[src/rtl/axis_cpu_dispatch_pkg.sv]
// rtl/axis_cpu_dispatch_pkg.sv - shared types and constants for the axis_cpu packet dispatcher
package axis_cpu_dispatch_pkg;

  // Dispatch FSM: IDLE picks a lane per packet, LOCKED holds it until din TLAST.
  typedef enum logic {
    DISP_IDLE   = 1'b0,
    DISP_LOCKED = 1'b1
  } disp_state_t;

  // Per-lane in-flight packet counter width (MAX_OUTSTANDING <= 7).
  localparam int CREDIT_W = 3;

endpackage

[src/rtl/axis_cpu_order_fifo.sv]
// rtl/axis_cpu_order_fifo.sv - order FIFO holding the lane index of every dispatched packet
// Ports:
//   clk, rst         clock, asynchronous active-high reset
//   push_i, din_i    write a lane index (ignored when full)
//   pop_i, dout_o    remove the head entry (ignored when empty); dout_o shows the head
//   full_o, empty_o  registered occupancy flags
module axis_cpu_order_fifo #(
  parameter int WIDTH      = 2,
  parameter int DEPTH_LOG2 = 4
) (
  input  logic             clk,
  input  logic             rst,
  input  logic             push_i,
  input  logic             pop_i,
  input  logic [WIDTH-1:0] din_i,
  output logic [WIDTH-1:0] dout_o,
  output logic             full_o,
  output logic             empty_o
);

  localparam int DEPTH = 1 << DEPTH_LOG2;

  logic [WIDTH-1:0]      mem_q [DEPTH];
  logic [DEPTH_LOG2-1:0] wr_ptr_q;
  logic [DEPTH_LOG2-1:0] rd_ptr_q;
  logic [DEPTH_LOG2:0]   count_q;
  logic [DEPTH_LOG2:0]   count_d;
  logic                  full_q;
  logic                  empty_q;
  logic                  do_push;
  logic                  do_pop;

  // Push looks only at the registered full flag, so a same-cycle pop never
  // opens room for a push (no pop-to-push combinational path).
  assign do_push = push_i && !full_q;
  assign do_pop  = pop_i && !empty_q;

  always_comb begin
    count_d = count_q;
    if (do_push && !do_pop) begin
      count_d = count_q + 1'b1;
    end else if (do_pop && !do_push) begin
      count_d = count_q - 1'b1;
    end
  end

  always_ff @(posedge clk or posedge rst) begin
    if (rst) begin
      wr_ptr_q <= '0;
      rd_ptr_q <= '0;
      count_q  <= '0;
      full_q   <= 1'b0;
      empty_q  <= 1'b1;
    end else begin
      if (do_push) begin
        wr_ptr_q <= wr_ptr_q + 1'b1;
      end
      if (do_pop) begin
        rd_ptr_q <= rd_ptr_q + 1'b1;
      end
      count_q <= count_d;
      full_q  <= (count_d == (DEPTH_LOG2 + 1)'(DEPTH));
      empty_q <= (count_d == '0);
    end
  end

  // Storage needs no reset; the pointers define which entries are valid.
  always_ff @(posedge clk) begin
    if (do_push) begin
      mem_q[wr_ptr_q] <= din_i;
    end
  end

  assign dout_o  = mem_q[rd_ptr_q];
  assign full_o  = full_q;
  assign empty_o = empty_q;

endmodule

[src/rtl/axis_cpu_dispatch.sv]
// rtl/axis_cpu_dispatch.sv - round-robin packet dispatcher over N axis_cpu lanes with in-order collection
// Ports:
//   clk, rst                     clock, asynchronous active-high reset
//   din_T*                       network-side input packet stream
//   cpu_din_T*                   per-lane streams to CPU inputs (TDATA/TLAST broadcast, TVALID per lane)
//   cpu_dout_T*                  per-lane result streams from CPU outputs
//   dout_T*                      network-side output packet stream, in dispatch order
module axis_cpu_dispatch
  import axis_cpu_dispatch_pkg::*;
#(
  parameter int N_CPUS           = 4,
  parameter int IDX_WIDTH        = 2,
  parameter int ORDER_DEPTH_LOG2 = 4,
  parameter int MAX_OUTSTANDING  = 2
) (
  input  logic                   clk,
  input  logic                   rst,
  input  logic [31:0]            din_TDATA,
  input  logic                   din_TVALID,
  output logic                   din_TREADY,
  input  logic                   din_TLAST,
  output logic [32*N_CPUS-1:0]   cpu_din_TDATA,
  output logic [N_CPUS-1:0]      cpu_din_TVALID,
  input  logic [N_CPUS-1:0]      cpu_din_TREADY,
  output logic [N_CPUS-1:0]      cpu_din_TLAST,
  input  logic [32*N_CPUS-1:0]   cpu_dout_TDATA,
  input  logic [N_CPUS-1:0]      cpu_dout_TVALID,
  output logic [N_CPUS-1:0]      cpu_dout_TREADY,
  input  logic [N_CPUS-1:0]      cpu_dout_TLAST,
  output logic [31:0]            dout_TDATA,
  output logic                   dout_TVALID,
  input  logic                   dout_TREADY,
  output logic                   dout_TLAST
);

  disp_state_t                          state_q;
  logic [IDX_WIDTH-1:0]                 sel_lane_q;
  logic [IDX_WIDTH-1:0]                 rr_ptr_q;
  logic [N_CPUS-1:0][CREDIT_W-1:0]      credit_q;
  logic [N_CPUS-1:0][CREDIT_W-1:0]      credit_d;

  logic                 cand_found;
  logic [IDX_WIDTH-1:0] cand_idx;
  logic [IDX_WIDTH-1:0] rr_ptr_d;
  logic [IDX_WIDTH-1:0] disp_lane;
  logic                 route_en;
  logic                 push;
  logic                 pop;
  logic                 din_hs;
  logic                 fifo_full;
  logic                 fifo_empty;
  logic [IDX_WIDTH-1:0] fifo_head;
  logic [31:0]          lane_dout_data [N_CPUS];

  // Round-robin search starting at rr_ptr for a lane below its credit limit.
  always_comb begin
    int                   j;
    logic [IDX_WIDTH-1:0] lane_j;
    cand_found = 1'b0;
    cand_idx   = '0;
    j          = 0;
    lane_j     = '0;
    for (int k = 0; k < N_CPUS; k++) begin
      j = int'(rr_ptr_q) + k;
      if (j >= N_CPUS) begin
        j = j - N_CPUS;
      end
      lane_j = IDX_WIDTH'(j);
      if (!cand_found && (credit_q[lane_j] < CREDIT_W'(MAX_OUTSTANDING))) begin
        cand_found = 1'b1;
        cand_idx   = lane_j;
      end
    end
    // No new packet may start unless its lane index can be recorded.
    if (fifo_full) begin
      cand_found = 1'b0;
    end
  end

  assign rr_ptr_d  = (cand_idx == IDX_WIDTH'(N_CPUS - 1)) ? '0 : cand_idx + 1'b1;
  assign disp_lane = (state_q == DISP_LOCKED) ? sel_lane_q : cand_idx;
  assign route_en  = (state_q == DISP_LOCKED) || cand_found;

  // Handshake outputs are forced low during reset even though the state is
  // already cleared, because the idle pool would otherwise look ready.
  assign din_TREADY    = !rst && route_en && cpu_din_TREADY[disp_lane];
  assign din_hs        = din_TVALID && din_TREADY;
  assign push          = din_hs && (state_q == DISP_IDLE);
  assign cpu_din_TDATA = {N_CPUS{din_TDATA}};
  assign cpu_din_TLAST = {N_CPUS{din_TLAST}};

  assign dout_TDATA  = lane_dout_data[fifo_head];
  assign dout_TLAST  = cpu_dout_TLAST[fifo_head];
  assign dout_TVALID = !rst && !fifo_empty && cpu_dout_TVALID[fifo_head];
  assign pop         = dout_TVALID && dout_TREADY && dout_TLAST;

  for (genvar g = 0; g < N_CPUS; g++) begin : g_lane
    logic lane_inc;
    logic lane_dec;

    assign lane_dout_data[g]  = cpu_dout_TDATA[32*g +: 32];
    assign cpu_din_TVALID[g]  = !rst && route_en && (disp_lane == IDX_WIDTH'(g)) && din_TVALID;
    assign cpu_dout_TREADY[g] = !rst && !fifo_empty && (fifo_head == IDX_WIDTH'(g)) && dout_TREADY;

    assign lane_inc = push && (cand_idx == IDX_WIDTH'(g));
    assign lane_dec = pop && (fifo_head == IDX_WIDTH'(g)) && (credit_q[g] != '0);
    // Push and pop on the same lane cancel out.
    assign credit_d[g] = (lane_inc && !lane_dec) ? credit_q[g] + 1'b1 :
                         (lane_dec && !lane_inc) ? credit_q[g] - 1'b1 :
                                                   credit_q[g];
  end

  always_ff @(posedge clk or posedge rst) begin
    if (rst) begin
      state_q    <= DISP_IDLE;
      sel_lane_q <= '0;
      rr_ptr_q   <= '0;
    end else begin
      case (state_q)
        DISP_IDLE: begin
          if (push) begin
            rr_ptr_q <= rr_ptr_d;
            if (!din_TLAST) begin
              state_q    <= DISP_LOCKED;
              sel_lane_q <= cand_idx;
            end
          end
        end
        DISP_LOCKED: begin
          if (din_hs && din_TLAST) begin
            state_q <= DISP_IDLE;
          end
        end
        default: state_q <= DISP_IDLE;
      endcase
    end
  end

  always_ff @(posedge clk or posedge rst) begin
    if (rst) begin
      credit_q <= '0;
    end else begin
      credit_q <= credit_d;
    end
  end

  axis_cpu_order_fifo #(
    .WIDTH      (IDX_WIDTH),
    .DEPTH_LOG2 (ORDER_DEPTH_LOG2)
  ) u_order_fifo (
    .clk     (clk),
    .rst     (rst),
    .push_i  (push),
    .pop_i   (pop),
    .din_i   (cand_idx),
    .dout_o  (fifo_head),
    .full_o  (fifo_full),
    .empty_o (fifo_empty)
  );

  // A result TLAST from a lane with no packet in flight breaks the contract.
  a_no_credit_underflow : assert property (
    @(posedge clk) disable iff (rst) pop |-> (credit_q[fifo_head] != '0)
  );

endmodule

[config.mk]
export PLATFORM = ihp-sg13g2
export DESIGN_NAME = axis_cpu_dispatch
export DESIGN_NICKNAME = d
export VERILOG_FILES = /design/src/rtl/axis_cpu_dispatch_pkg.sv /design/src/rtl/axis_cpu_order_fifo.sv /design/src/rtl/axis_cpu_dispatch.sv
export SDC_FILE = /design/constraint.sdc
export NUM_CORES = 1
export LEC_CHECK = 0
export BUFFER_PORTS_ARGS = -buffer_cell sg13g2_buf_2
export CORE_MARGIN = 22
export CORE_UTILIZATION = 46
export DETAILED_ROUTE_END_ITERATION = 8
export PLACE_DENSITY = 0.88
export SYNTH_ARGS = -nofsm -noshare
export SYNTH_HDL_FRONTEND = slang
export SYNTH_SLANG_ARGS = --single-unit
[constraint.sdc]
create_clock -name clk -period 3.25 [get_ports clk]
set_clock_uncertainty 0.05 [all_clocks]
set_input_delay 0.8125 -clock clk [delete_from_list [all_inputs] [get_ports clk]]
set_output_delay 0.8125 -clock clk [all_outputs]
set_load 0.01 [all_outputs]
==> results of run 1 <==
==> state kept, by name, indices dropped and copies added, names as in the netlist <==
signal / count
u_order_fifo.wr_ptr_q: 4
sel_lane_q: 2
u_order_fifo.mem_q: 32
u_order_fifo.count_q: 5
u_order_fifo.full_o: 1
u_order_fifo.empty_o: 1
credit_q: 12
rr_ptr_q: 2
u_order_fifo.rd_ptr_q: 4
state_q: 1
==> final cells by class <==
type	count	area [µm²]	share of cell area [%]
Multi-Input combinational cell	288	4400	41.7
Sequential cell	64	3140	29.7
Timing Repair Buffer	219	1940	18.4
Clock buffer	17	749	7.10
Tie cell	32	232	2.20
Inverter	17	92.5	0.877
==> metrics by stage <==
step	worst slack, ps	area (µm²)
final	131	10600
after global routing	27.3	10600
after CTS	73.5	10500
after detailed placement	428	9800
after global placement	523	9800
after floorplan	636	9220
==> timing repair <==
item,CTS,global route
hold endpoints to repair,0,0
setup endpoints to repair,0,9
setup buffers,0,0
gates resized for setup,0,2
==> worst paths after layout <==
check / start / endpoint
max: u_order_fifo.rd_ptr_q[0]$_DFFE_PP0P_ / dout_TDATA[13]
min reg2reg: u_order_fifo.mem_q[6][1]$_DFFE_PP_ / u_order_fifo.mem_q[6][1]$_DFFE_PP_
max in group asynchronous: rst / u_order_fifo.wr_ptr_q[3]$_DFFE_PP0P_
min: u_order_fifo.mem_q[6][1]$_DFFE_PP_ / u_order_fifo.mem_q[6][1]$_DFFE_PP_
min in group asynchronous: rst / u_order_fifo.count_q[4]$_DFF_PP0_
max reg2reg: u_order_fifo.rd_ptr_q[1]$_DFFE_PP0P_ / u_order_fifo.count_q[3]$_DFF_PP0_
==> metal layers <==
| metal | vias up | share of wire (%) | global-route usage, % |
|---|---|---|---|
| Metal5 | - | 0.21 | 0.0729 |
| Metal4 | 8 | 6.2 | 1.37 |
| Metal3 | 192 | 40 | 14.2 |
| Metal2 | 2192 | 53 | 27.9 |
| Metal1 | 1999 | - | - |
==> report_power, final <==
group | internal [mW] | switching (mW) | total, mW
logic | 1.23 | 0.848 | 2.08
registers | 1.39 | 0.163 | 1.55
clock network | 0.735 | 0.277 | 1.01
==> synthesized netlist by cell type, drive strengths merged (7+ instances only) <==
cell / count / share of area (%)
dfrbpq: 64 / 35
or2: 7 / 0.71
a21oi: 9 / 1.0
nand2: 29 / 2.3
mux4: 42 / 18
and2: 15 / 1.5
inv: 17 / 1.0
mux2: 45 / 9.1
o21ai: 15 / 1.5
nor2b: 10 / 1.0
xor2: 7 / 1.1
buf: 165 / 15
xnor2: 12 / 1.9
nand3: 9 / 0.91
nor4: 9 / 1.3
a22oi: 10 / 1.2
nor3: 10 / 1.2
nor2: 33 / 2.7
==> worst max-delay path, cell delays in order, from the launching register on <==
cell	delay, ps
dfrbpq_1	280
buf_1	210
mux2_1	200
nor2_1	60
nor3_1	60
o21ai_1	150
and2_1	250
buf_1	330
mux4_1	320
buf_2	100
==> cell families (layout without fill, tap and decap cells) <==
family,Yosys count,in the layout,synth area share (%)
multiplexers,87,87,26.9
buffers and inverters,182,253,16.1
XOR/XNOR,19,19,3.07
AO/OA/AOI/OAI,41,41,4.80
other,1,32,0.0807
flip-flops,64,64,34.9
AND/OR/NAND/NOR,141,141,14.2
==> flow_summary_export.csv, run 1 <==
group,metric,value,unit
critical_path,cp-end-kind,"primary output",
power,finalPower,4.64,mW
drt,drc,0,
timing,slew_headroom,73.1,%
clock_tree,cts_max_level,4,
clock_tree,path_clk_slew,30,ps
timing,holdWs,266,ps
finish,fin_cells,637,
timing,worstMarginPinSlew,676,ps
drt,firstDrtPassIters,5,
drt,drtAntennaViolNets,0,
clock_tree,holdBufCountCts,0,
timing,min_period,3120,ps
floorplanning,tap_cells,0,
outcome,status,"finished with violations",
clock_tree,clock_latency,300,ps
critical_path,crit_arrival,2260,ps
synthesis,yosysWarningCount,1,
global_route,grt-ovfl-total,0,
drt,num_vias,4391,
power,p_per_area,440,nW/µm²
global_route,grt_max_degree,17,
critical_path,r2r_cells,10,
place,dp_hpwl,23000,µm
synthesis,syn_area_per_cell,16.8,µm²
synthesis,syn_inst,535,
timing,max_freq,321,MHz
timing,rsz0062_at_grt,"false",
clock_tree,cts_tree,"done",
place,gp_congestion,0.684,
synthesis,ys_ff_latch,64,
power,vdd_drop_max,0.00386,V
timing,hold_violations,0,
floorplanning,ios,352,
floorplanning,dieWidth,184,µm
critical_path,path_max_fanout,7,
global_route,grt_pass1_wl,37700,µm
drt,routedWlPerCell,42.5,µm
floorplanning,fp.dieH,184,µm
drt,wl_metal3,10900,µm
finish,layout_common_cells,"buf_2 (194), dfrbpq_1 (64), mux2_1 (44)",
clock_tree,numCtsBuffers,17,
floorplanning,die_area,33800,µm²
timing,period_share,96.0,%
clock_tree,ctsLongestPathBuffers,2,
synthesis,synthFlopType,"dfrbpq_1",
clock_tree,cts-root-buf,"buf_8",
critical_path,cp-start-kind,"flip-flop",
min_path,worstHoldPathCells,1,
finish,layout.nets,816,
synthesis,yosysSeqAreaShare,34.9,%
critical_path,worstPathRequired,2390,ps
drt,drtIter0Drc,350,
drt,viasPerCell,6.89,
finish,diodes,0,
global_route,grt_util_all_layers,10.4,%
finish,area_growth,17.3,%
drt,route.metal4.wl,1680,µm
drt,metal2_length,14400,µm
floorplanning,start_util,47.3,%
floorplanning,core-area,19000,µm²
finish,fillers,984,
place,io_buffers,191,
finish,final_common_cell,"buf_2",
floorplanning,rows,36,
outcome,failed_checks,"fanout limit",
finish,drive_gt1_share,34.7,%
flow_run,drv_cap,0,
timing,slew_viol_final,0,
timing,setup-violations-final,0,
drt,drt-total-wl,27000,µm
synthesis,ys_types,36,
power,leakage,611,nW
synthesis,syn-cell-area,8990,µm²
place,dp_cells,620,
global_route,antenna_found_initial,0,
min_path,hold_class,"flip-flop to flip-flop",
timing,setup_tns,0,ps
clock_tree,cts.sinks,64,
global_route,grt_pass1_vias,4392,
critical_path,criticalPathCategory,"flip-flop to primary output",
finish,utilization,55.5,%
timing,drv_fanout,1,
critical_path,regToRegSetupSlack,610,ps
Note: power is estimated with default switching activity, not from simulation.
==> inputs of run 2 (changes only) <==
BUFFER_PORTS_ARGS = default   (was -buffer_cell sg13g2_buf_2)
CORE_UTILIZATION = 50   (was 46)
DONT_BUFFER_PORTS = 1   (was default)
PLACE_DENSITY = 0.71   (was 0.88)
clock period = 3.98 ns   (was 3.25 ns; I/O delays follow)
==> flow_summary_export.csv, run 2 (synthesized netlist as in run 1, its figures left out) <==
group,metric,value,unit
finish,area_growth,-6.11,%
finish,drive_gt1_share,6.31,%
power,p_per_area,375,nW/µm²
power,leakage,629,nW
outcome,status,"finished with violations",
timing,hold_violations,0,
clock_tree,cts-root-buf,"buf_4",
floorplanning,start_util,50.8,%
finish,layout.nets,623,
clock_tree,clock_latency,330,ps
timing,min_period,3580,ps
clock_tree,cts.repair.resized,0,
floorplanning,fp.dieH,178,µm
timing,rsz0062_at_grt,"false",
timing,max_freq,279,MHz
critical_path,crit_arrival,2530,ps
critical_path,worst-path-buf-inv,3,
critical_path,cpLargestDelayFamily,"buffers and inverters",
finish,final_common_cell,"dfrbpq_1",
global_route,grt_busiest_layer,"Metal2",
global_route,grt_util_all_layers,8.50,%
min_path,hold_class,"flip-flop to flip-flop",
clock_tree,cts.sinks,64,
drt,routedWlPerCell,47.3,µm
global_route,antenna_found_initial,0,
drt,firstDrtPassIters,4,
finish,regMostFlops,"u_order_fifo.mem_q",
critical_path,cp-end-kind,"primary output",
timing,period_share,89.9,%
place,dp_hpwl,18100,µm
drt,drtAntennaViolNets,0,
finish,largest_reg_flops,32,
place,gp_congestion,0.746,
global_route,grt_pass1_vias,3339,
drt,drc,0,
timing,slew_headroom,78.7,%
timing,slew_viol_final,0,
clock_tree,post-cts-setup-buffers,0,
critical_path,path_max_fanout,8,
clock_tree,numCtsBuffers,17,
finish,reg_top3,"u_order_fifo.mem_q (32), credit_q (12), u_order_fifo.count_q (5)",
global_route,use_metal2,21.6,%
clock_tree,ctsLongestPathBuffers,2,
critical_path,worstPathRequired,2930,ps
global_route,use_metal4,0.726,%
clock_tree,cts_tree,"done",
global_route,grt_pass1_wl,28500,µm
timing,setup_tns,0,ps
global_route,grt_max_degree,17,
drt,viasPerCell,7.63,
global_route,grt-ovfl-total,0,
finish,layout_common_cells,"dfrbpq_1 (64), mux2_1 (44), mux4_1 (42)",
timing,worstMarginPinSlew,533,ps
drt,drtIter0Drc,214,
timing,setup-violations-final,0,
clock_tree,path_clk_slew,30,ps
power,vdd_drop_max,0.00428,V
floorplanning,tap_cells,0,
floorplanning,ios,352,
finish,utilization,47.7,%
clock_tree,cts_max_level,4,
timing,drv_fanout,1,
critical_path,crit_slowest_cell,"mux4_1",
critical_path,worstPathCellList,"buf_1 > mux2_1 > o21ai_1 > nor2_1 > o21ai_1 > and2_1 > buf_2 > buf_1 > mux4_1",
floorplanning,rows,35,
place,io_buffers,0,
clock_tree,holdBufCountCts,0,
critical_path,max_stage_delay,370,ps
floorplanning,dieWidth,178,µm
flow_run,drv_cap,0,
floorplanning,die_area,31700,µm²
outcome,failed_checks,"fanout limit",
drt,drt-total-wl,21000,µm
critical_path,criticalPathCategory,"flip-flop to primary output",
floorplanning,core-area,17700,µm²
critical_path,cp-start-kind,"flip-flop",
global_route,use_metal3,12.8,%
finish,diodes,0,
drt,num_vias,3389,
## run 2: cell types whose count changed in the layout (fill, tap and decap cells not counted), sizes merged
cell  change
buf     -193
## run 2: layout make-up
class | count | area [µm²]
fill | 986 | 9270
multi-input combinational | 288 | 4400
clock buffer | 17 | 392
timing repair buffer | 26 | 191
sequential | 64 | 3140
tie | 32 | 232
inverter | 17 | 92.5
## run 2: worst paths after layout
kind / end / start / cells past startpoint / slack (ps)
min in group asynchronous: sel_lane_q[0]$_DFFE_PP0P_ / rst / 1 / 800
setup / recovery: dout_TDATA[16] / u_order_fifo.rd_ptr_q[0]$_DFFE_PP0P_ / 9 / 400
setup reg to reg: u_order_fifo.count_q[4]$_DFF_PP0_ / u_order_fifo.rd_ptr_q[1]$_DFFE_PP0P_ / 11 / 1540
hold reg to reg: u_order_fifo.count_q[4]$_DFF_PP0_ / u_order_fifo.count_q[4]$_DFF_PP0_ / 1 / 260
max in group asynchronous: credit_q[2]$_DFFE_PP0P_ / rst / 3 / 2470
hold / removal: u_order_fifo.count_q[4]$_DFF_PP0_ / u_order_fifo.count_q[4]$_DFF_PP0_ / 1 / 260
## run 2: through the flow
stage	hold WS [ps]	cell area [µm²]	worst slack, ps	power [mW]	cells
2_1_floorplan	231	9220	1180	2.57	566
3_3_place_gp	249	8050	894	2.67	427
3_5_place_dp	250	8050	774	2.70	427
4_1_cts	259	8440	404	3.19	444
5_1_grt	276	8440	251	3.29	444
6_report	258	8440	402	3.17	444
## run 2: metal layers
metal / part of all wire [%] / routed length (µm)
Metal5: 0.0095 / 2
Metal4: 4.4 / 932
Metal3: 45 / 9410
Metal2: 51 / 10700
## run 2: power breakdown
part           switching, mW  internal [mW]  total, mW
combinational          0.609          0.828       1.44
sequential             0.121           1.13       1.25
clock                  0.177          0.302      0.480
total                  0.906           2.26       3.17
==> inputs of run 3 (changes only) <==
clock period = 4.64 ns   (was 3.98 ns; I/O delays follow)
==> flow_summary_export.csv, run 3 (synthesized netlist as in run 1, its figures left out) <==
group,metric,value,unit
floorplanning,dieWidth,178,µm
timing,slew_headroom,76.6,%
drt,drc,0,
drt,drt-total-wl,21000,µm
drt,drtAntennaViolNets,0,
critical_path,worstPathRequired,3430,ps
floorplanning,tap_cells,0,
global_route,antenna_found_initial,0,
timing,slew_viol_final,0,
timing,min_period,3660,ps
critical_path,regToRegSetupSlack,2100,ps
global_route,grt_pass1_wl,28200,µm
outcome,status,"finished with violations",
clock_tree,cts-root-buf,"buf_4",
critical_path,cp-end-kind,"primary output",
place,dp_hpwl,18100,µm
clock_tree,cts.repair.resized,0,
flow_run,drv_cap,0,
critical_path,criticalPathCategory,"flip-flop to primary output",
critical_path,cp-start-kind,"flip-flop",
finish,regMostFlops,"u_order_fifo.mem_q",
timing,period_share,79.0,%
timing,worstMarginPinSlew,587,ps
timing,max_freq,273,MHz
critical_path,crit_arrival,2450,ps
power,vdd_drop_max,0.00274,V
drt,drtIter0Drc,289,
critical_path,r2r_start,"u_order_fifo.rd_ptr_q[1]$_DFFE_PP0P_",
critical_path,r2r_cells,13,
drt,routedWlPerCell,47.2,µm
drt,num_vias,3339,
floorplanning,rows,35,
floorplanning,ios,352,
place,gp_congestion,0.745,
timing,setup_tns,0,ps
floorplanning,core-area,17700,µm²
timing,setup-violations-final,0,
clock_tree,cts_tree,"done",
drt,viasPerCell,7.52,
floorplanning,fp.dieH,178,µm
clock_tree,path_clk_slew,30,ps
finish,layout_common_cells,"dfrbpq_1 (64), mux2_1 (44), mux4_1 (42)",
finish,diodes,0,
global_route,grt_pass1_vias,3321,
timing,rsz0062_at_grt,"false",
global_route,grt_max_degree,17,
finish,final_common_cell,"dfrbpq_1",
outcome,failed_checks,"fanout limit",
critical_path,crit_end,"dout_TDATA[18]",
timing,hold_violations,0,
floorplanning,start_util,50.8,%
clock_tree,cts_max_level,4,
clock_tree,numCtsBuffers,17,
finish,layout.nets,623,
clock_tree,post-cts-setup-buffers,0,
drt,wl_metal3,9290,µm
critical_path,path_max_fanout,8,
finish,reg_top3,"u_order_fifo.mem_q (32), credit_q (12), u_order_fifo.count_q (5)",
critical_path,crit_start,"u_order_fifo.rd_ptr_q[0]$_DFFE_PP0P_",
drt,firstDrtPassIters,4,
clock_tree,ctsLongestPathBuffers,2,
clock_tree,holdBufCountCts,0,
global_route,grt-ovfl-total,0,
clock_tree,clock_latency,330,ps
finish,area_growth,-6.13,%
global_route,grt_util_all_layers,8.47,%
timing,drv_fanout,1,
finish,largest_reg_flops,32,
drt,metal2_length,10900,µm
place,io_buffers,0,
finish,utilization,47.6,%
clock_tree,cts.sinks,64,
drt,route.metal4.wl,754,µm
power,p_per_area,324,nW/µm²
finish,drive_gt1_share,6.08,%
min_path,hold_class,"flip-flop to flip-flop",
floorplanning,die_area,31700,µm²
power,leakage,627,nW
critical_path,timing.rr.end,"u_order_fifo.count_q[4]$_DFF_PP0_",
-- run 3: layout make-up --
type	instances	area [µm²]
tie	32	232
multi-input combinational	288	4400
clock buffer	17	392
inverter	17	92.5
sequential	64	3140
timing repair buffer	26	189
fill	981	9280
-- run 3: power by group --
group,internal [mW],total [mW],switching (mW)
clock,0.259,0.411,0.151
combinational,0.711,1.25,0.536
sequential,0.972,1.07,0.102
total,1.94,2.73,0.789
-- run 3: worst min path at each step --
stage / depth (start not counted) / endpoint / startpoint
after detailed placement: 2 / state_q$_DFF_PP0_ / state_q$_DFF_PP0_
after global placement: 2 / state_q$_DFF_PP0_ / state_q$_DFF_PP0_
after floorplan: 1 / u_order_fifo.count_q[4]$_DFF_PP0_ / u_order_fifo.count_q[4]$_DFF_PP0_
after global routing: 1 / u_order_fifo.mem_q[13][0]$_DFFE_PP_ / u_order_fifo.mem_q[13][0]$_DFFE_PP_
final: 1 / u_order_fifo.count_q[4]$_DFF_PP0_ / u_order_fifo.count_q[4]$_DFF_PP0_
after CTS: 2 / state_q$_DFF_PP0_ / state_q$_DFF_PP0_
-- run 3: per-layer routing --
metal / track usage, % / up-vias / share of wire [%]
Metal3: 12.4 / 88 / 44
Metal1: - / 1608 / -
Metal2: 21.7 / 1643 / 52
Metal4: 0.972 / 0 / 3.6
Metal5: 0 / - / 0
-- run 3: critical path: stages, from the launching register on --
cell	delay, ps
dfrbpq_1	240
buf_1	210
mux2_1	210
nor2_1	70
nor3_1	60
o21ai_1	140
and2_1	180
buf_1	280
buf_1	370
mux4_1	370
-- run 3: metrics by stage --
step / area [µm²] / hold slack, ps / instances / power [mW] / setup slack [ps]
2_1_floorplan: 9220 / 231 / 566 / 2.21 / 1680
3_3_place_gp: 8050 / 247 / 427 / 2.29 / 1410
3_5_place_dp: 8050 / 255 / 427 / 2.32 / 1350
4_1_cts: 8440 / 264 / 444 / 2.74 / 991
5_1_grt: 8440 / 281 / 444 / 2.83 / 861
6_report: 8440 / 259 / 444 / 2.73 / 976
